$ cat config.mk
export PLATFORM = ihp-sg13g2
export DESIGN_NAME = load_store_unit_flat
export DESIGN_NICKNAME = d
export VERILOG_FILES = /design/src/rtl/load_store_unit_if.sv /design/src/rtl/load_store_unit.sv /design/src/flat_wrapper.sv
export SDC_FILE = /design/constraint.sdc
export NUM_CORES = 1
export LEC_CHECK = 0
export ABC_AREA = 1
export BUFFER_PORTS_ARGS = -buffer_cell sg13g2_buf_2
export CAP_MARGIN = 20
export CORE_UTILIZATION = 48
export DETAILED_ROUTE_END_ITERATION = 10
export PLACE_DENSITY_LB_ADDON = 0.15
export SETUP_SLACK_MARGIN = 0.05
export SYNTH_ARGS = -nofsm -noshare
export SYNTH_HDL_FRONTEND = slang
export SYNTH_SLANG_ARGS = --single-unit
$ cat constraint.sdc
create_clock -name clock -period 1.05 [get_ports clock]
set_input_delay 0.105 -clock clock [delete_from_list [all_inputs] [get_ports clock]]
set_output_delay 0.105 -clock clock [all_outputs]
set_load 0.005 [all_outputs]
$ cat src/rtl/load_store_unit_if.sv
// load_store_unit_if: request/response channel from the execute stage plus the
// data-memory port. The slave modport is the load/store unit itself (it is the
// target of execute-stage requests and drives the memory port). The master
// modport is its environment: the execute stage and the memory/IO block.
interface load_store_unit_if #(
    parameter int ADDR_WIDTH = 12
);
    logic                  req_valid;
    logic                  req_ready;
    logic                  req_write;
    logic [2:0]            req_funct3;
    logic [31:0]           req_address;
    logic [31:0]           req_wdata;
    logic                  resp_valid;
    logic [31:0]           resp_rdata;
    logic                  resp_error;
    logic [ADDR_WIDTH-1:0] mem_address;
    logic [3:0]            mem_byteena;
    logic [31:0]           mem_data;
    logic                  mem_wren;
    logic [31:0]           mem_q;

    modport slave (
        input  req_valid, req_write, req_funct3, req_address, req_wdata, mem_q,
        output req_ready, resp_valid, resp_rdata, resp_error,
               mem_address, mem_byteena, mem_data, mem_wren
    );

    modport master (
        output req_valid, req_write, req_funct3, req_address, req_wdata, mem_q,
        input  req_ready, resp_valid, resp_rdata, resp_error,
               mem_address, mem_byteena, mem_data, mem_wren
    );
endinterface

$ cat src/rtl/load_store_unit.sv
// load_store_unit: initiator side of the data-memory port. Takes one RV32I
// load/store at a time, drives word address / byte enables / write data,
// absorbs RAM or IO read latency and returns aligned, extended load data.
// Optional feature macro: LSU_MISALIGNED_SPLIT_EN -- when defined, misaligned
// accesses are serviced (word-crossing ones as two passes, low word first)
// instead of being answered with resp_error.
module load_store_unit #(
    parameter int ADDR_WIDTH  = 12,
    parameter int IO_READ_BIT = 10,
    parameter int RAM_LATENCY = 1,
    parameter int IO_LATENCY  = 2
) (
    input  logic             clock,
    input  logic             reset,
    load_store_unit_if.slave bus
);
    typedef enum logic [1:0] {IDLE, ACCESS, WAIT, RESP} state_t;

    state_t                state;
    state_t                next_state;

    logic                  is_write;
    logic [2:0]            funct3;
    logic [1:0]            offset;
    logic [ADDR_WIDTH-1:0] word_address;
    logic [31:0]           wdata;
    logic                  error;
    logic                  pass;
    logic [7:0]            wait_count;
    logic [63:0]           read_word;

    logic                  accept;
    logic                  req_legal;
    logic                  req_misaligned;
    logic                  req_error;
    logic [7:0]            base_mask;
    logic [7:0]            lane_mask;
    logic [63:0]           lane_data;
    logic                  second_pass_needed;
    logic [7:0]            access_latency;
    logic [31:0]           aligned;
    logic [31:0]           extended;

    wire unused_address_bits = &{1'b0, bus.req_address[31:ADDR_WIDTH+2]};

    assign accept = bus.req_valid && bus.req_ready;

    // Decode legality and alignment of the incoming request before accepting it
    always_comb begin
        req_legal = 1'b0;
        case (bus.req_funct3)
            3'b000, 3'b001, 3'b010: req_legal = 1'b1;
            3'b100, 3'b101:         req_legal = !bus.req_write;
            default:                req_legal = 1'b0;
        endcase
`ifdef LSU_MISALIGNED_SPLIT_EN
        req_misaligned = 1'b0;
`else
        req_misaligned = ((bus.req_funct3[1:0] == 2'b01) && bus.req_address[0]) ||
                         ((bus.req_funct3[1:0] == 2'b10) && (bus.req_address[1:0] != 2'b00));
`endif
        req_error = !req_legal || req_misaligned;
    end

    // Byte lanes over a two-word window; the upper nibble is the second pass
    always_comb begin
        case (funct3[1:0])
            2'b00:   base_mask = 8'b0000_0001;
            2'b01:   base_mask = 8'b0000_0011;
            default: base_mask = 8'b0000_1111;
        endcase
        lane_mask = base_mask << offset;
        lane_data = {32'b0, wdata} << {offset, 3'b000};
`ifdef LSU_MISALIGNED_SPLIT_EN
        second_pass_needed = |lane_mask[7:4];
`else
        second_pass_needed = 1'b0;
`endif
        access_latency = word_address[IO_READ_BIT] ? 8'(IO_LATENCY - 1) : 8'(RAM_LATENCY - 1);
    end

    // Align the captured word(s) to bit 0 and sign- or zero-extend by size
    always_comb begin
        aligned = 32'(read_word >> {offset, 3'b000});
        case (funct3)
            3'b000:  extended = {{24{aligned[7]}}, aligned[7:0]};
            3'b001:  extended = {{16{aligned[15]}}, aligned[15:0]};
            3'b100:  extended = {24'b0, aligned[7:0]};
            3'b101:  extended = {16'b0, aligned[15:0]};
            default: extended = aligned;
        endcase
    end

    // State register
    always_ff @(posedge clock) begin
        if (reset) state <= IDLE;
        else       state <= next_state;
    end

    // Next-state logic; a word-crossing access loops back to ACCESS once
    always_comb begin
        next_state = state;
        case (state)
            IDLE:   if (accept) next_state = req_error ? RESP : ACCESS;
            ACCESS: begin
                if (!is_write)                        next_state = WAIT;
                else if (second_pass_needed && !pass) next_state = ACCESS;
                else                                  next_state = RESP;
            end
            WAIT:   if (wait_count == 8'd0) next_state = (second_pass_needed && !pass) ? ACCESS : RESP;
            RESP:   next_state = IDLE;
            default: next_state = IDLE;
        endcase
    end

    // Request latch, pass/latency bookkeeping and read-data capture
    always_ff @(posedge clock) begin
        if (reset) begin
            is_write     <= 1'b0;
            funct3       <= 3'b000;
            offset       <= 2'b00;
            word_address <= '0;
            wdata        <= 32'b0;
            error        <= 1'b0;
            pass         <= 1'b0;
            wait_count   <= 8'd0;
            read_word    <= 64'b0;
        end else begin
            case (state)
                IDLE: if (accept) begin
                    is_write     <= bus.req_write;
                    funct3       <= bus.req_funct3;
                    offset       <= bus.req_address[1:0];
                    word_address <= bus.req_address[ADDR_WIDTH+1:2];
                    wdata        <= bus.req_wdata;
                    error        <= req_error;
                    pass         <= 1'b0;
                    read_word    <= 64'b0;
                end
                ACCESS: begin
                    wait_count <= access_latency;
                    if (is_write && second_pass_needed && !pass) begin
                        pass         <= 1'b1;
                        word_address <= word_address + {{(ADDR_WIDTH-1){1'b0}}, 1'b1};
                    end
                end
                WAIT: begin
                    if (wait_count != 8'd0) begin
                        wait_count <= wait_count - 8'd1;
                    end else begin
                        if (pass) read_word[63:32] <= bus.mem_q;
                        else      read_word[31:0]  <= bus.mem_q;
                        if (second_pass_needed && !pass) begin
                            pass         <= 1'b1;
                            word_address <= word_address + {{(ADDR_WIDTH-1){1'b0}}, 1'b1};
                        end
                    end
                end
                default: ;
            endcase
        end
    end

    // Port outputs decoded from the current state and latched request
    always_comb begin
        bus.req_ready   = (state == IDLE) && !reset;
        bus.resp_valid  = (state == RESP);
        bus.resp_error  = (state == RESP) && error;
        bus.resp_rdata  = ((state == RESP) && !error && !is_write) ? extended : 32'b0;
        bus.mem_address = word_address;
        bus.mem_byteena = 4'b0000;
        bus.mem_data    = 32'b0;
        bus.mem_wren    = 1'b0;
        if (state == ACCESS || state == WAIT)
            bus.mem_byteena = pass ? lane_mask[7:4] : lane_mask[3:0];
        if (state == ACCESS) begin
            bus.mem_data = pass ? lane_data[63:32] : lane_data[31:0];
            bus.mem_wren = is_write;
        end
    end
endmodule
$ cat src/flat_wrapper.sv
// flat-port wrapper written by rule: the top's interface ports become plain ports
module load_store_unit_flat 
#(
    parameter int ADDR_WIDTH  = 12,
    parameter int IO_READ_BIT = 10,
    parameter int RAM_LATENCY = 1,
    parameter int IO_LATENCY  = 2
)
  (clock, reset, bus_req_valid, bus_req_write, bus_req_funct3, bus_req_address, bus_req_wdata, bus_mem_q, bus_req_ready, bus_resp_valid, bus_resp_rdata, bus_resp_error, bus_mem_address, bus_mem_byteena, bus_mem_data, bus_mem_wren);
  load_store_unit_if #(.ADDR_WIDTH(ADDR_WIDTH)) bus_i ();
  input  logic clock;
  input  logic reset;
  input wire logic [$bits(bus_i.req_valid)-1:0] bus_req_valid;
  input wire logic [$bits(bus_i.req_write)-1:0] bus_req_write;
  input wire logic [$bits(bus_i.req_funct3)-1:0] bus_req_funct3;
  input wire logic [$bits(bus_i.req_address)-1:0] bus_req_address;
  input wire logic [$bits(bus_i.req_wdata)-1:0] bus_req_wdata;
  input wire logic [$bits(bus_i.mem_q)-1:0] bus_mem_q;
  output wire logic [$bits(bus_i.req_ready)-1:0] bus_req_ready;
  output wire logic [$bits(bus_i.resp_valid)-1:0] bus_resp_valid;
  output wire logic [$bits(bus_i.resp_rdata)-1:0] bus_resp_rdata;
  output wire logic [$bits(bus_i.resp_error)-1:0] bus_resp_error;
  output wire logic [$bits(bus_i.mem_address)-1:0] bus_mem_address;
  output wire logic [$bits(bus_i.mem_byteena)-1:0] bus_mem_byteena;
  output wire logic [$bits(bus_i.mem_data)-1:0] bus_mem_data;
  output wire logic [$bits(bus_i.mem_wren)-1:0] bus_mem_wren;
  assign bus_i.req_valid = bus_req_valid;
  assign bus_i.req_write = bus_req_write;
  assign bus_i.req_funct3 = bus_req_funct3;
  assign bus_i.req_address = bus_req_address;
  assign bus_i.req_wdata = bus_req_wdata;
  assign bus_i.mem_q = bus_mem_q;
  assign bus_req_ready = bus_i.req_ready;
  assign bus_resp_valid = bus_i.resp_valid;
  assign bus_resp_rdata = bus_i.resp_rdata;
  assign bus_resp_error = bus_i.resp_error;
  assign bus_mem_address = bus_i.mem_address;
  assign bus_mem_byteena = bus_i.mem_byteena;
  assign bus_mem_data = bus_i.mem_data;
  assign bus_mem_wren = bus_i.mem_wren;
  load_store_unit #(.ADDR_WIDTH(ADDR_WIDTH), .IO_READ_BIT(IO_READ_BIT), .RAM_LATENCY(RAM_LATENCY), .IO_LATENCY(IO_LATENCY)) u_core (.clock(clock), .reset(reset), .bus(bus_i));
endmodule
$ cat ihp-sg13g2_excerpts/config.mk
# From ihp-sg13g2/config.mk (excerpt)
# The design's config.mk overrides what is set with ?=.
export DONT_USE_CELLS += \
sg13g2_lgcp_1 \
sg13g2_sighold \
sg13g2_slgcp_1 \
sg13g2_dfrbp_2
export IO_PLACER_V ?= Metal2
export IO_PLACER_H ?= Metal3
export MIN_ROUTING_LAYER    ?= Metal2
export MAX_ROUTING_LAYER    ?= Metal5
$ cat ihp-sg13g2_excerpts/tech.lef
# From ihp-sg13g2/lef/sg13g2_tech.lef (excerpt)
LAYER Metal2
  TYPE ROUTING ;
  DIRECTION VERTICAL ;
  PITCH 0.48 ;
  WIDTH 0.20 ;
END Metal2
LAYER Metal3
  TYPE ROUTING ;
  DIRECTION HORIZONTAL ;
  PITCH 0.42 ;
  WIDTH 0.20 ;
END Metal3
LAYER Metal4
  TYPE ROUTING ;
  DIRECTION VERTICAL ;
  PITCH 0.48 ;
  WIDTH 0.20 ;
END Metal4
LAYER Metal5
  TYPE ROUTING ;
  DIRECTION HORIZONTAL ;
  PITCH 0.42 ;
  WIDTH 0.20 ;
END Metal5
# From ihp-sg13g2/lef/sg13g2_stdcell.lef (excerpt)
SITE CoreSite
  CLASS CORE ;
  SIZE 0.48 BY 3.78 ;
END CoreSite
$ cat ihp-sg13g2_excerpts/setRC.tcl
# From ihp-sg13g2/setRC.tcl (excerpt)
# kohm/um and pF/um, for estimates until the routed wires are extracted.
set_layer_rc -layer Metal2 -resistance 2.53519E-03 -capacitance 1.69121E-04
set_layer_rc -layer Metal3 -resistance 1.54329E-03 -capacitance 1.82832E-04
set_layer_rc -layer Metal4 -resistance 6.31424E-04 -capacitance 1.66454E-04
set_layer_rc -layer Metal5 -resistance 6.84051E-04 -capacitance 8.57431E-05
set_wire_rc -signal -resistance 2.07259E-03 -capacitance 1.73072E-04
set_wire_rc -clock -resistance 2.48603E-03 -capacitance 1.44812E-04
$ cat ihp-sg13g2_excerpts/cells.lib
/* Parts of the Liberty data used for synthesis and timing (excerpt, values as in the source).
   Cells: for some kinds of gate, the type with the most total area after synthesis (run 1). It also
   covers part of the worst setup path after layout (run 1). Some of that path's arcs have their
   delay table, with only the index points near the path's slews and loads. Of an arc's conditions,
   only those that set its delay on the path are kept. Further tables are examples, with their first
   few index points only. Everything else is left out. */
/* ihp-sg13g2/lib/sg13g2_stdcell_typ_1p20V_25C.lib */
library (sg13g2_stdcell_typ_1p20V_25C) {
  delay_model : table_lookup;
  capacitive_load_unit (1,pf);
  leakage_power_unit : "1pW";
  time_unit : "1ns";
  voltage_unit : "1V";
  nom_temperature : 25;
  nom_voltage : 1.2;
  operating_conditions (sg13g2_stdcell_typ_1p20V_25C) {
    process : 1;
    temperature : 25;
    voltage : 1.2;
  }
  lu_table_template (TIMING_DELAY_7x7ds1) {
    variable_1 : input_net_transition;
    variable_2 : total_output_net_capacitance;
  }
  power_lut_template (passive_POWER_7x1ds1) {
    variable_1 : input_transition_time;
  }
  cell (sg13g2_a21oi_1) {
    area : 9.072;
    pin (Y) {
      direction : "output";
      function : "!((A1*A2)+B1)";
      max_capacitance : 0.3;
      timing () {
        related_pin : "A2";
        timing_sense : negative_unate;
        timing_type : combinational;
        cell_fall (TIMING_DELAY_7x7ds1) {
          index_1 ("0.0966, 0.174");
          index_2 ("0.001, 0.0234, 0.039");
          values ( \
            "0.0725252, 0.175583, 0.240124", \
            "0.0914559, 0.207923, 0.275062" \
          );
        }
      }
    }
    pin (A1) {
      direction : "input";
      capacitance : 0.00301392;
    }
    pin (A2) {
      direction : "input";
      capacitance : 0.00304949;
    }
    pin (B1) {
      direction : "input";
      capacitance : 0.00287829;
    }
  }
  cell (sg13g2_buf_2) {
    area : 9.072;
    pin (X) {
      direction : "output";
      function : "A";
      max_capacitance : 0.6;
      timing () {
        related_pin : "A";
        timing_sense : positive_unate;
        timing_type : combinational;
        cell_fall (TIMING_DELAY_7x7ds1) {
          index_1 ("0.0186, 0.0966");
          index_2 ("0.001, 0.0468, 0.078");
          values ( \
            "0.0610477, 0.122568, 0.157706", \
            "0.0973287, 0.160149, 0.195372" \
          );
        }
      }
    }
    pin (A) {
      direction : "input";
      capacitance : 0.00261926;
    }
  }
  cell (sg13g2_dfrbpq_1) {
    area : 48.9888;
    cell_leakage_power : 510.516;
    pin (Q) {
      direction : "output";
      function : "IQ";
      max_capacitance : 0.3;
    }
    pin (CLK) {
      direction : "input";
      capacitance : 0.00276968;
      internal_power () {
        rise_power (passive_POWER_7x1ds1) {
          index_1 ("0.0186, 0.0966, 0.174");
          values ( \
            "0.0110468, 0.0106605, 0.0106869" \
          );
        }
      }
    }
    pin (D) {
      direction : "input";
      capacitance : 0.00141962;
    }
    pin (RESET_B) {
      direction : "input";
      capacitance : 0.00508666;
    }
    ff (IQ,IQN) {
      clear : "RESET_B'";
      clocked_on : "CLK";
      next_state : "D";
    }
  }
  cell (sg13g2_dfrbpq_2) {
    area : 50.8032;
    pin (Q) {
      direction : "output";
      function : "IQ";
      max_capacitance : 0.6;
      timing () {
        related_pin : "CLK";
        timing_sense : non_unate;
        timing_type : rising_edge;
        cell_rise (TIMING_DELAY_7x7ds1) {
          index_1 ("0.0186, 0.0966, 0.174");
          index_2 ("0.001, 0.0468");
          values ( \
            "0.167479, 0.239245", \
            "0.205028, 0.276785", \
            "0.230715, 0.302456" \
          );
        }
      }
    }
    pin (CLK) {
      direction : "input";
      capacitance : 0.00277906;
    }
    pin (D) {
      direction : "input";
      capacitance : 0.00142328;
    }
    pin (RESET_B) {
      direction : "input";
      capacitance : 0.00513072;
    }
    ff (IQ,IQN) {
      clear : "RESET_B'";
      clocked_on : "CLK";
      next_state : "D";
    }
  }
  cell (sg13g2_mux2_1) {
    area : 18.144;
    pin (X) {
      direction : "output";
      function : "(!S*A0)+(S*A1)";
      max_capacitance : 0.3;
      timing () {
        related_pin : "S";
        timing_sense : negative_unate;
        timing_type : combinational;
        when : "(A0 * !A1)";
        cell_fall (TIMING_DELAY_7x7ds1) {
          index_1 ("0.0186, 0.0966");
          index_2 ("0.001, 0.0234, 0.039");
          values ( \
            "0.138607, 0.204684, 0.240811", \
            "0.171992, 0.237997, 0.274246" \
          );
        }
      }
    }
    pin (A0) {
      direction : "input";
      capacitance : 0.00278055;
    }
    pin (A1) {
      direction : "input";
      capacitance : 0.00288461;
    }
    pin (S) {
      direction : "input";
      capacitance : 0.00505031;
    }
  }
  cell (sg13g2_nand2_1) {
    area : 7.2576;
    cell_leakage_power : 81.2456;
    pin (Y) {
      direction : "output";
      function : "!(A*B)";
      max_capacitance : 0.3;
    }
    pin (A) {
      direction : "input";
      capacitance : 0.00288593;
    }
    pin (B) {
      direction : "input";
      capacitance : 0.00297812;
    }
  }
  cell (sg13g2_o21ai_1) {
    area : 9.072;
    cell_leakage_power : 126.64;
    pin (Y) {
      direction : "output";
      function : "!((A1+A2)*B1)";
      max_capacitance : 0.3;
      timing () {
        related_pin : "A2";
        timing_sense : negative_unate;
        timing_type : combinational;
        cell_rise (TIMING_DELAY_7x7ds1) {
          index_1 ("0.0186, 0.0966");
          index_2 ("0.001, 0.0234");
          values ( \
            "0.0584838, 0.216364", \
            "0.0878974, 0.251992" \
          );
        }
      }
    }
    pin (A1) {
      direction : "input";
      capacitance : 0.00337155;
    }
    pin (A2) {
      direction : "input";
      capacitance : 0.0033406;
    }
    pin (B1) {
      direction : "input";
      capacitance : 0.00320963;
    }
  }
}
; After elaboration in Yosys (flattened, before gate mapping)
; Cells that the tools add are included.
[word_totals]
input_bits = 103
reg_bits = 125
out_inout_bits = 84
elab_cells = 81
[classes]
shifts = 3
reduce_logical = 31
add_sub_neg = 1
n_eq_ne = 17
bitwise_logic = 1
mux = 18
[ops]
columns = operator, count
row1 = $pmux 32 s4, 1
row2 = $pmux 64 s2, 1
row3 = $mux 32, 3
row4 = $mux 64, 1
row5 = $shr 64x5->32, 1
row6 = $shl 32x5->32, 1
row7 = $pmux 8 s2, 1
row8 = $eq 3x3->1 const B, 4
row9 = $logic_not 8->1, 1
row10 = $mux 8, 1
row11 = $pmux 2 s4, 1
row12 = $pmux 4 s2, 1
row13 = $reduce_bool 8->1, 1
row14 = $sub 8x1->8 const B, 1
row15 = $logic_and 1x1->1, 7
row16 = $eq 2x1->1 const B, 3
row17 = $eq 2x2->1 const B, 3
row18 = $eq 3x1->1 const B, 2
row19 = $logic_not 3->1, 2
row20 = $mux 2, 3
row21 = $ne 2x1->1 const B, 3
row22 = $reduce_and 2->1, 3
row23 = $reduce_bool 2->1, 3
row24 = $logic_not 1->1, 5
row25 = other kinds (13), 18

; Depth between registers and ports, before layout
; Gate-level depths: netlist (run 1).
[depth]
depth_word = 8
depth_mapped = 11
ltp_nobuf = 8

; Worst setup path before layout (run 1)
; Ideal clock, no wire load.
[synth_path]
kind = register to register
start = register u_core.wait_count[0]
end = register u_core.read_word[10]
setup_time_ns = 0.128
synth_period_minus_slack_ns = 1.151
arrival_ns = 1.023
stages_incl_launch_ff = 9
setup_slack_ns = -0.101
path_cell_list = dfrbpq_1 > nor3_2 > nand4_1 > inv_2 > nand2_2 > nor2_2 > buf_8 > nand2_2 > a21oi_2
[synth_between]
elab_chain_len = 3
[synth_rtl]
columns = item, line
row1 = from (decl), load_store_unit.sv:29  ; logic [7:0] wait_count;
row2 = from (signal assigned), load_store_unit.sv:141  ; wait_count <= access_latency;
row3 = from (signal assigned), load_store_unit.sv:149  ; wait_count <= wait_count - 8'd1;
row4 = $reduce_bool 8->1, load_store_unit.sv:148  ; if (wait_count != 8'd0) begin
row5 = $ne 2x2->1 (no line), --
row6 = $reduce_and 3->1 (no line), --
row7 = to (signal assigned), load_store_unit.sv:152  ; else read_word[31:0] <= bus.mem_q;
row8 = to (decl), load_store_unit.sv:30  ; logic [63:0] read_word;
; Every way passes these cells.
; A chain may end at the register's enable or synchronous reset.

; Worst setup path in the final report (run 1)
[layout_path]
start = register u_core.offset[0]
end = output port bus_resp_rdata[13]
[layout_between]
elab_chain_len = 3
[layout_rtl]
columns = item, line
row1 = from (decl), load_store_unit.sv:24  ; logic [1:0] offset;
row2 = from (signal assigned), load_store_unit.sv:133  ; offset <= bus.req_address[1:0];
row3 = $shr 64x5->32, load_store_unit.sv:84  ; aligned = 32'(read_word >> {offset, 3'b000});
row4 = $pmux 32 s4, load_store_unit.sv:85  ; case (funct3)
row5 = $mux 32, load_store_unit.sv:169  ; bus.resp_rdata = ((state == RESP) && !error && !is_write) ? extended : 32'b0;
row6 = to (decl), flat_wrapper.sv:21  ; output wire logic [$bits(bus_i.resp_rdata)-1:0] bus_resp_rdata;
; Every way passes these cells.

; The excerpt's cells in the synthesized netlist (run 1)
[synth_cell_usage]
columns = cell_type, count, total_area_um2
row1 = dfrbpq_1, 93, 4556.0
row2 = o21ai_1, 96, 870.9
row3 = nand2_1, 103, 747.5
row4 = a21oi_1, 73, 662.3
row5 = mux2_1, 14, 254.0
row6 = buf_2, 5, 45.4
row7 = other types (23), 345, 3029.9
row8 = all cells, 729, 10166.0

; Worst setup path after layout (run 1), arc by arc
; With extracted wires. A load is pins plus wire; the timer also models wire resistance, so a delay can differ from the table's value at that load.
[layout_path_start]
kind = register to output
launch_clk_at_ns = 0.2907
[layout_path_arcs]
columns = cell_type, pins, edges, wire_delay_in_ns, input_transition_ns, fanout, load_pF, cell_delay_ns, out_arrival_ns
row1 = dfrbpq_2, CLK -> Q, rise -> rise, 0.0000, 0.0283, 5, 0.0392, 0.2314, 0.5221
row2 = buf_2, A -> X, rise -> rise, 0.0007, 0.0897, 2, 0.0203, 0.1200, 0.6429
row3 = buf_8, A -> X, rise -> rise, 0.0003, 0.0530, 8, 0.0564, 0.0940, 0.7372
row4 = buf_8, A -> X, rise -> rise, 0.0008, 0.0410, 8, 0.0504, 0.0858, 0.8238
row5 = mux2_1, S -> X, rise -> fall, 0.0009, 0.0377, 1, 0.0045, 0.1571, 0.9817
row6 = o21ai_1, A2 -> Y, fall -> rise, 0.0000, 0.0396, 1, 0.0093, 0.1256, 1.1074
row7 = a21oi_1, A2 -> Y, rise -> fall, 0.0001, 0.1249, 1, 0.0056, 0.1015, 1.2090
row8 = buf_2, A -> X, fall -> fall, 0.0001, 0.0618, 1, 0.0095, 0.0927, 1.3018
[layout_capture]
arrival_ns = 1.3019
required_ns = 0.9450
setup_slack_ns = -0.3569

==> results.toml, run 1 <==
[global_route]
grt_usage = 0.1129
overflow = 0
grt_pass1_vias = 6329
antenna_found_initial = 0
grt_max_degree = 17
grt_pass1_wl_um = 42380

[route]
vias_per_cell = 5.552
firstDrtPassIters = 4
wl_metal4_um = 1958
metal2Wirelength_um = 16750
avgRoutedWirePerCell_um = 25.40
postRouteAntennaNets = 0
route.detailed.drc = 0
wl_metal3_um = 11600
drtIter0Drc = 455
vias = 6623
routed_wl_um = 30300

[timing]
max_slew.worst_pin.slew_ns = 0.2530
finalClockSkew_ns = 0.009938
period_needed_ns = 1.407
max_slew_margin = 0.8991
finalMaxSlewViolations = 0
setup-tns-final_ns = -26.77
finalHoldViolCount = 0
fin_ws_ns = -0.3569
holdWs_ns = 0.008710
finalCritPeriodShare = 1.340
setup_viol = 141
rsz0062_at_grt = "true"
drv_fanout = 1
fmax_mhz = 710.8

[critical_path]
crit_fanout = 8
crit_path_cell_trace = "buf_2 -> buf_8 -> buf_8 -> mux2_1 -> o21ai_1 -> a21oi_1 -> buf_2"
cp_slowest_cell = "dfrbpq_2"
critPathCapture = "bus_resp_rdata[13]"
reg2regPathDepth = 9
crit_start = "u_core.offset[0]"
slowest_delay_ns = 0.23
cp.arrival_ns = 1.30
timing.rr.start = "u_core.wait_count[1]"
cp-end-kind = "output port"
cp.required_ns = 0.94
setup.worst_path.start_class = "register"
critical_path_class = "reg2out"
r2r_slack_ns = -0.22
reg2reg_to = "u_core.read_word[15]"

[die]
rows = 38
die_area_um2 = 32590
taps = 0
io_pins = 187
die_w_um = 180.5
core_area_um2 = 20820
die_h_um = 180.5
start_util = 0.4882

[clock_network]
clk_path_buf_depth = 2
cts_tree = "done"
insertion_delay_ns = 0.30
root_buffer = "buf_8"
htree_levels = 4
numCtsBuffers = 17
cts_sinks = 93
clk_pin_slew_ns = 0.03

[run]
drv_cap = 0

[synth]
synth_seq_cells = 93
synth_seq_area_share = 0.4482
syn_area_um2 = 10170
synthCells = 729
yosys.cell_types.count = 29
syn_area_per_cell_um2 = 13.95
ys.warnings.count = 1

[power_and_ir_drop]
power_density_nw_per_um2 = 961.2
vdd_drop_max_mv = 15.29
p_leak_nw = 405.0

[placed_design]
hpwl_um = 20250
portBuffers = 168
place.gp.congestion = 0.5811

[finish]
drive_gt1_frac = 0.4183
antennaDiodeCount = 0
seqCellArea_um2 = 4569
layout_commonest_cell = "buf_2"
mostFrequentLayoutCells = "buf_2 (196), o21ai_1 (96), tiehi (93)"
n_fill_cell = 723
area_growth_pct = 71.25
multi_input_area_um2 = 5220
nets = 1295

[hold_path]
min_from = "bus_req_wdata[3]"
hold_class = "in2reg"

[run_status]
status = "complete, but fails checks"
violations = "fanout limit, setup timing"
per-stage QoR:
step / std cells / setup slack [ns] / total power [mW] / area (µm²) / utilization
after floorplan: 821 / -0.08921 / 8.682 / 10960 / -
after global placement: 1064 / -0.1122 / 10.42 / 13350 / 0.6410
after detailed placement: 1064 / -0.1286 / 10.49 / 13350 / 0.6410
after CTS: 1179 / -0.3126 / 15.49 / 16530 / 0.7937
after global routing: 1193 / -0.4425 / 17.42 / 17410 / 0.8361
final: 1193 / -0.3569 / 16.73 / 17410 / 0.8361
cell families (layout without fill, tap and decap cells):
family,Yosys count,count (layout),synth area share
xor+xnor,2,2,0.002856
other cells,1,93,0.0007139
compound gates,204,204,0.1997
buf+inv,134,506,0.09120
flops,93,93,0.4482
simple gates,281,281,0.2324
mux,14,14,0.02499
power breakdown:
group          internal (mW)  switching (mW)  total, mW
Clock                   2.29            1.09       3.38
Combinational           3.98            3.25       7.23
Sequential              5.76           0.359       6.12
Total                   12.0            4.70       16.7
cells in the mapped netlist (all sizes together):
library cell	n	area, µm²
a21oi	103	1098
and3	2	25.40
xor2	1	14.52
nor3	6	61.69
buf	57	500.8
nor2	52	388.3
tiehi	1	7.258
nor2b	4	39.92
nand2	135	1096
xnor2	1	14.52
nand2b	23	208.7
nand3	55	499.0
a221oi	2	29.03
dfrbpq	93	4556
nand4	4	43.55
a22oi	3	32.55
o21ai	96	870.9
inv	77	426.4
mux2	14	254.0
sequential cells by signal, summed over array words and instances (netlist names):
name                    cells
u_core.wdata               32
u_core.state                2
u_core.bus.mem_address     12
u_core.funct3               3
u_core.wait_count           8
u_core.read_word           32
u_core.is_write             1
u_core.error                1
u_core.offset               2
routing by layer:
| metal | up-vias | global-route usage | share of wire |
|---|---|---|---|
| Metal1 | 3313 | - | - |
| Metal2 | 3009 | 0.3113 | 0.55 |
| Metal3 | 299 | 0.1577 | 0.38 |
| Metal4 | 2 | 0.001098 | 0.065 |
| Metal5 | - | 0 | 0 |
what timing repair did:
action                                 in CTS  in global routing
pin swaps                                  64                 45
hold buffers                               63                  1
setup endpoints to repair                 151                161
setup buffers                              41                 26
endpoints found under the hold margin      63                  1
resized for setup                         177                 98
layout make-up:
| class | instances | share of cell area |
|---|---|---|
| Timing Repair Buffer | 409 | 0.3286 |
| Multi-Input combinational cell | 501 | 0.2998 |
| Sequential cell | 93 | 0.2624 |
| Clock buffer | 17 | 0.04304 |
| Tie cell | 93 | 0.03877 |
| Inverter | 77 | 0.02637 |
| Clock inverter | 3 | 0.0009380 |
worst min path at each step:
stage / to / slack [ns] / cells past startpoint
2_1_floorplan: u_core.read_word[0] / 0.20 / 2
4_1_cts: u_core.wdata[3] / 0.0003 / 3
3_3_place_gp: u_core.read_word[6] / 0.27 / 3
3_5_place_dp: u_core.read_word[11] / 0.28 / 3
6_report: u_core.wdata[3] / 0.009 / 3
5_1_grt: u_core.wdata[3] / 0.003 / 3
critical path: cells and delay by family (launching register included):
family                 cells  cell delay [ns]
multiplexers               1             0.16
AO/OA/AOI/OAI              2             0.23
buffers and inverters      4             0.39
flip-flops                 1             0.23
Note: power is estimated with default switching activity, not from simulation.
==> inputs of run 2 (changes only) <==
Settings changed: SETUP_SLACK_MARGIN 0.05 to 0.02.
==> results.toml, run 2 (synthesized netlist as in run 1, its figures left out) <==
[global_route]
metal3_usage = 0.1636
grt_pass1_wl_um = 43240
grt_usage = 0.1140
antenna_found_initial = 0
metal4_usage = 0.005488
grt_pass1_vias = 6464
metal2_usage = 0.3044
grt.busiest_layer = "Metal2"
grt_max_degree = 17
overflow = 0

[run_status]
status = "complete, but fails checks"
violations = "fanout limit, setup timing"

[critical_path]
cp_slowest_cell = "dfrbpq_2"
worst-path-buf-inv = 5
path_delay_family = "buffers and inverters"
cp.arrival_ns = 1.32
reg2regPathDepth = 10
cp-end-kind = "output port"
setup.worst_path.start_class = "register"
critical_path_class = "reg2out"
slowest_delay_ns = 0.20
crit_path_cell_trace = "buf_8 -> nor2_2 -> inv_2 -> nor2_2 -> buf_2 -> buf_8 -> nand2_2 -> o21ai_1 -> buf_2"
crit_cells = 9
cp.required_ns = 0.94
crit_fanout = 8

[finish]
area_growth_pct = 74.87
nets = 1310
layout_commonest_cell = "buf_2"
drive_gt1_frac = 0.4077
antennaDiodeCount = 0
design_area_um2 = 17780
mostFrequentLayoutCells = "buf_2 (190), o21ai_1 (96), tiehi (93)"
stdcell_count = 1219

[timing]
setup-tns-final_ns = -34.23
finalClockSkew_ns = 0.004731
finalCritPeriodShare = 1.359
holdWs_ns = 0.01505
setup_viol = 161
finalHoldViolCount = 0
fmax_mhz = 700.7
max_slew.worst_pin.slew_ns = 0.2671
max_slew_margin = 0.8935
drv_fanout = 1
rsz0062_at_grt = "true"
finalMaxSlewViolations = 0
fin_ws_ns = -0.3771
period_needed_ns = 1.427

[die]
io_pins = 187
start_util = 0.4882
taps = 0
core_area_um2 = 20820
rows = 38
die_h_um = 180.5
die_area_um2 = 32590
die_w_um = 180.5

[power_and_ir_drop]
switching_power_mw = 4.724
vdd_drop_max_mv = 19.70
p_leak_nw = 393.0
seq_power_share = 0.361
p_clk_frac = 0.208
p_int_mw = 12.24
comb_power_share = 0.431
power_density_nw_per_um2 = 954.4
switching_share = 0.2784

[clock_network]
cts_tree = "done"
insertion_delay_ns = 0.29
numCtsBuffers = 17
clk_path_buf_depth = 2
clk_pin_slew_ns = 0.03
htree_levels = 4
root_buffer = "buf_8"
cts_sinks = 93

[route]
drtIter0Drc = 396
routed_wl_um = 29490
wl_metal3_um = 11740
metal2Wirelength_um = 16330
firstDrtPassIters = 5
route.detailed.drc = 0
wl_metal4_um = 1420
vias_per_cell = 5.259
vias = 6411
avgRoutedWirePerCell_um = 24.19
postRouteAntennaNets = 0

[placed_design]
portBuffers = 168
place.gp.congestion = 0.5776
hpwl_um = 20110
place_area_um2 = 13240
placed_cells = 1075

[run]
drv_cap = 0

[hold_path]
holdPathStages = 3
hold_class = "in2reg"
-- run 2: cell count changes in the layout (fill, tap and decap cells not counted), sizes merged --
cell         previous run  this run
buf                   362       387
dlygate4sd3            64        65
-- run 2: area by class of cell --
| type | instances | area [µm²] |
|---|---|---|
| Inverter | 77 | 433.6 |
| Clock inverter | 3 | 16.33 |
| Multi-Input combinational cell | 501 | 5173 |
| Fill cell | 698 | 3045 |
| Tie cell | 93 | 675.0 |
| Sequential cell | 93 | 4570 |
| Clock buffer | 28 | 829.2 |
| Timing Repair Buffer | 424 | 6080 |
-- run 2: through the flow --
| step | utilization | total power [mW] | setup slack [ns] |
|---|---|---|---|
| finish | 0.8538 | 16.97 | -0.3771 |
| global route | 0.8538 | 17.68 | -0.4672 |
| CTS | 0.8112 | 15.99 | -0.3244 |
| detailed placement | 0.6358 | 10.37 | -0.1401 |
| global placement | 0.6358 | 10.29 | -0.1282 |
| floorplan | - | 8.625 | -0.08922 |
-- run 2: path summary, 6_finish.rpt --
path / start / end / slack [ns]
worst max-delay path: u_core.state[1] / bus_mem_data[20] / -0.38
worst min-delay path: bus_req_wdata[30] / u_core.wdata[30] / 0.02
worst min register to register: u_core.bus.mem_address[7] / u_core.bus.mem_address[7] / 0.29
worst max register to register: u_core.state[1] / u_core.wdata[19] / -0.22
-- run 2: layer usage --
metal / vias up / share of wire
Metal3: 201 / 0.40
Metal2: 2863 / 0.55
Metal5: - / 0
Metal1: 3347 / -
Metal4: 0 / 0.048
-- run 2: power groups by stage --
stage	sequential [mW]	clock [mW]	combinational, mW
2_1_floorplan	6.00	0	2.62
3_3_place_gp	6.10	0	4.19
6_report	6.13	3.53	7.31
4_1_cts	6.10	3.57	6.32
5_1_grt	6.18	3.72	7.79
3_5_place_dp	6.11	0	4.26
-- run 2: worst register-to-register path, stage by stage, from the launching register on --
cell      delay (ns)
dfrbpq_2        0.20
buf_8           0.09
buf_8           0.07
nor3_2          0.12
nand2_2         0.09
buf_2           0.10
buf_8           0.09
buf_16          0.10
buf_16          0.09
o21ai_1         0.12
a21oi_1         0.07
-- run 2: timing repair --
action,in CTS,in global routing
hold endpoints to repair,65,0
hold buffers,65,0
gates resized for setup,216,103
pin swaps,70,90
setup buffers,39,26
endpoints found under the setup margin,156,161
==> inputs of run 3 (changes only) <==
Settings changed: ABC_AREA 1 to default, MAX_ROUTING_LAYER from default to Metal4.
==> results.toml, run 3 <==
[run_status]
status = "complete, but fails checks"
violations = "fanout limit, setup timing"

[hold_path]
hold_class = "in2reg"
min_from = "bus_req_funct3[1]"

[global_route]
grt_usage = 0.1669
grt_pass1_vias = 6546
antenna_found_initial = 0
grt_max_degree = 17
grt_pass1_wl_um = 45840
overflow = 0

[timing]
setup_viol = 161
finalCritPeriodShare = 1.343
max_slew.worst_pin.slew_ns = 0.2973
max_slew_margin = 0.8814
drv_fanout = 1
finalMaxSlewViolations = 0
finalHoldViolCount = 0
fmax_mhz = 709.0
fin_ws_ns = -0.3605
period_needed_ns = 1.411
holdWs_ns = 0.03607
finalClockSkew_ns = 0.005215
rsz0062_at_grt = "true"

[clock_network]
clk_path_buf_depth = 2
htree_levels = 4
clk_pin_slew_ns = 0.03
cts_sinks = 93
insertion_delay_ns = 0.30
root_buffer = "buf_8"
numCtsBuffers = 17
cts_tree = "done"

[critical_path]
timing.rr.start = "u_core.state[0]"
cp_slowest_cell = "dfrbpq_2"
path_delay_family = "buffers and inverters"
critPathCapture = "bus_mem_data[18]"
crit_path_cell_trace = "buf_1 -> buf_8 -> buf_8 -> buf_8 -> mux2_1 -> a22oi_1 -> nor2_1 -> buf_2"
crit_fanout = 8
cp.required_ns = 0.94
crit_start = "u_core.offset[0]"
critical_path_class = "reg2out"
setup.worst_path.start_class = "register"
reg2regPathDepth = 10
crit_cells = 8
cp-end-kind = "output port"
worst-path-buf-inv = 5
slowest_delay_ns = 0.23
cp.arrival_ns = 1.31
cpMostUsedCell = "buf_8"
reg2reg_to = "u_core.wait_count[2]"
r2r_slack_ns = -0.30

[synth]
synthCells = 694
synth_seq_cells = 93
synthXorXnorAreaFrac = 0
ys.warnings.count = 1
synth.area.top_cells = "dfrbpq_1 (45%), nand2_1 (12%), o21ai_1 (11%)"
syn_area_um2 = 10220
syn_area_per_cell_um2 = 14.73
yosysMostFrequentCell = "nand2_1"
synth_top_area_share = 0.4458
synth_seq_area_share = 0.4458
yosys.area_share.simple = 0.2475
synth_compound_gate_area_share = 0.1509
yosysTopAreaCell = "dfrbpq_1"
yosys.cell_types.count = 37
synth_flop_cell = "dfrbpq_1"
muxShareOfSynthArea = 0.05344
synth_comb_area_leader = "simple AND/OR/NAND/NOR gates"
yosys-top-cells-count = "nand2_1 (170), o21ai_1 (124), dfrbpq_1 (93)"

[finish]
drive_gt1_frac = 0.3632
layout_commonest_cell = "buf_2"
antennaDiodeCount = 0
mostFrequentLayoutCells = "buf_2 (186), o21ai_1 (124), nand2_1 (96)"
area_growth_pct = 71.84
n_fill_cell = 694
nets = 1272
fin_util = 0.8407

[route]
firstDrtPassIters = 5
postRouteAntennaNets = 0
vias = 6687
vias_per_cell = 5.715
routed_wl_um = 31690
wl_metal3_um = 11670
wl_metal4_um = 2145
metal2Wirelength_um = 17880
drtIter0Drc = 540
avgRoutedWirePerCell_um = 27.09
route.detailed.drc = 0

[die]
taps = 0
die_area_um2 = 32730
core_area_um2 = 20890
die_w_um = 180.9
rows = 38
die_h_um = 180.9
io_pins = 187
start_util = 0.4892

[power_and_ir_drop]
p_leak_nw = 419.8
power_density_nw_per_um2 = 789.5
vdd_drop_max_mv = 17.38

[placed_design]
place.gp.congestion = 0.7170
portBuffers = 168
hpwl_um = 20980

[run]
drv_cap = 0
==> run 3: logic make-up after synthesis <==
kind of cell | count (synthesis)
AOI/OAI and AO/OA | 165
buffers and inverters | 96
DFF | 93
muxes | 29
other | 1
and+or+nand+nor | 310
==> run 3: per-stage QoR <==
step	area (µm²)	cells	power [mW]	TNS, ns	setup slack (ns)
after global routing	17560	1170	14.35	-48.48	-0.4200
final	17560	1170	13.87	-37.70	-0.3605
after detailed placement	13130	1032	8.816	-7.086	-0.2360
after CTS	16600	1159	13.23	-23.62	-0.3165
after floorplan	10900	786	7.838	0	0.01481
after global placement	13130	1031	8.719	-2.351	-0.07250
==> run 3: where the power goes <==
part | switching (mW) | internal, mW
Combinational | 2.04 | 2.53
Sequential | 0.297 | 5.62
Clock | 1.09 | 2.29
Total | 3.43 | 10.4
==> run 3: timing repair <==
action                                  4_1_cts  5_1_grt
gates resized for setup                     162      103
endpoints found under the setup margin      145      162
setup buffers                                27       18
pin swaps                                    36       73
hold endpoints to repair                     81        0
hold buffers                                 81        0
==> run 3: per-layer routing <==
layer | up-vias | track usage | part of all wire
Metal1 | 3245 | - | -
Metal2 | 3110 | 0.3372 | 0.56
Metal3 | 332 | 0.1570 | 0.37
Metal4 | 0 | 0.009572 | 0.068
Metal5 | - | - | 0
==> run 3: how the worst min path moves through the flow <==
| stage | depth (start not counted) | to |
|---|---|---|
| floorplan | 2 | u_core.read_word[0] |
| global placement | 3 | u_core.wdata[31] |
| detailed placement | 3 | u_core.bus.mem_address[2] |
| CTS | 2 | u_core.offset[1] |
| global route | 2 | u_core.funct3[1] |
| finish | 2 | u_core.funct3[1] |
==> run 3: layout make-up <==
class | instances | area (µm²) | area share
multi-input cells | 504 | 5109 | 0.2909
repair buffers | 421 | 6220 | 0.3541
flip-flops and latches | 93 | 4563 | 0.2598
inverters | 39 | 230.4 | 0.01312
clock buffers | 17 | 749.3 | 0.04267
tie cells | 93 | 675.0 | 0.03843
clock inverters | 3 | 16.33 | 0.0009298
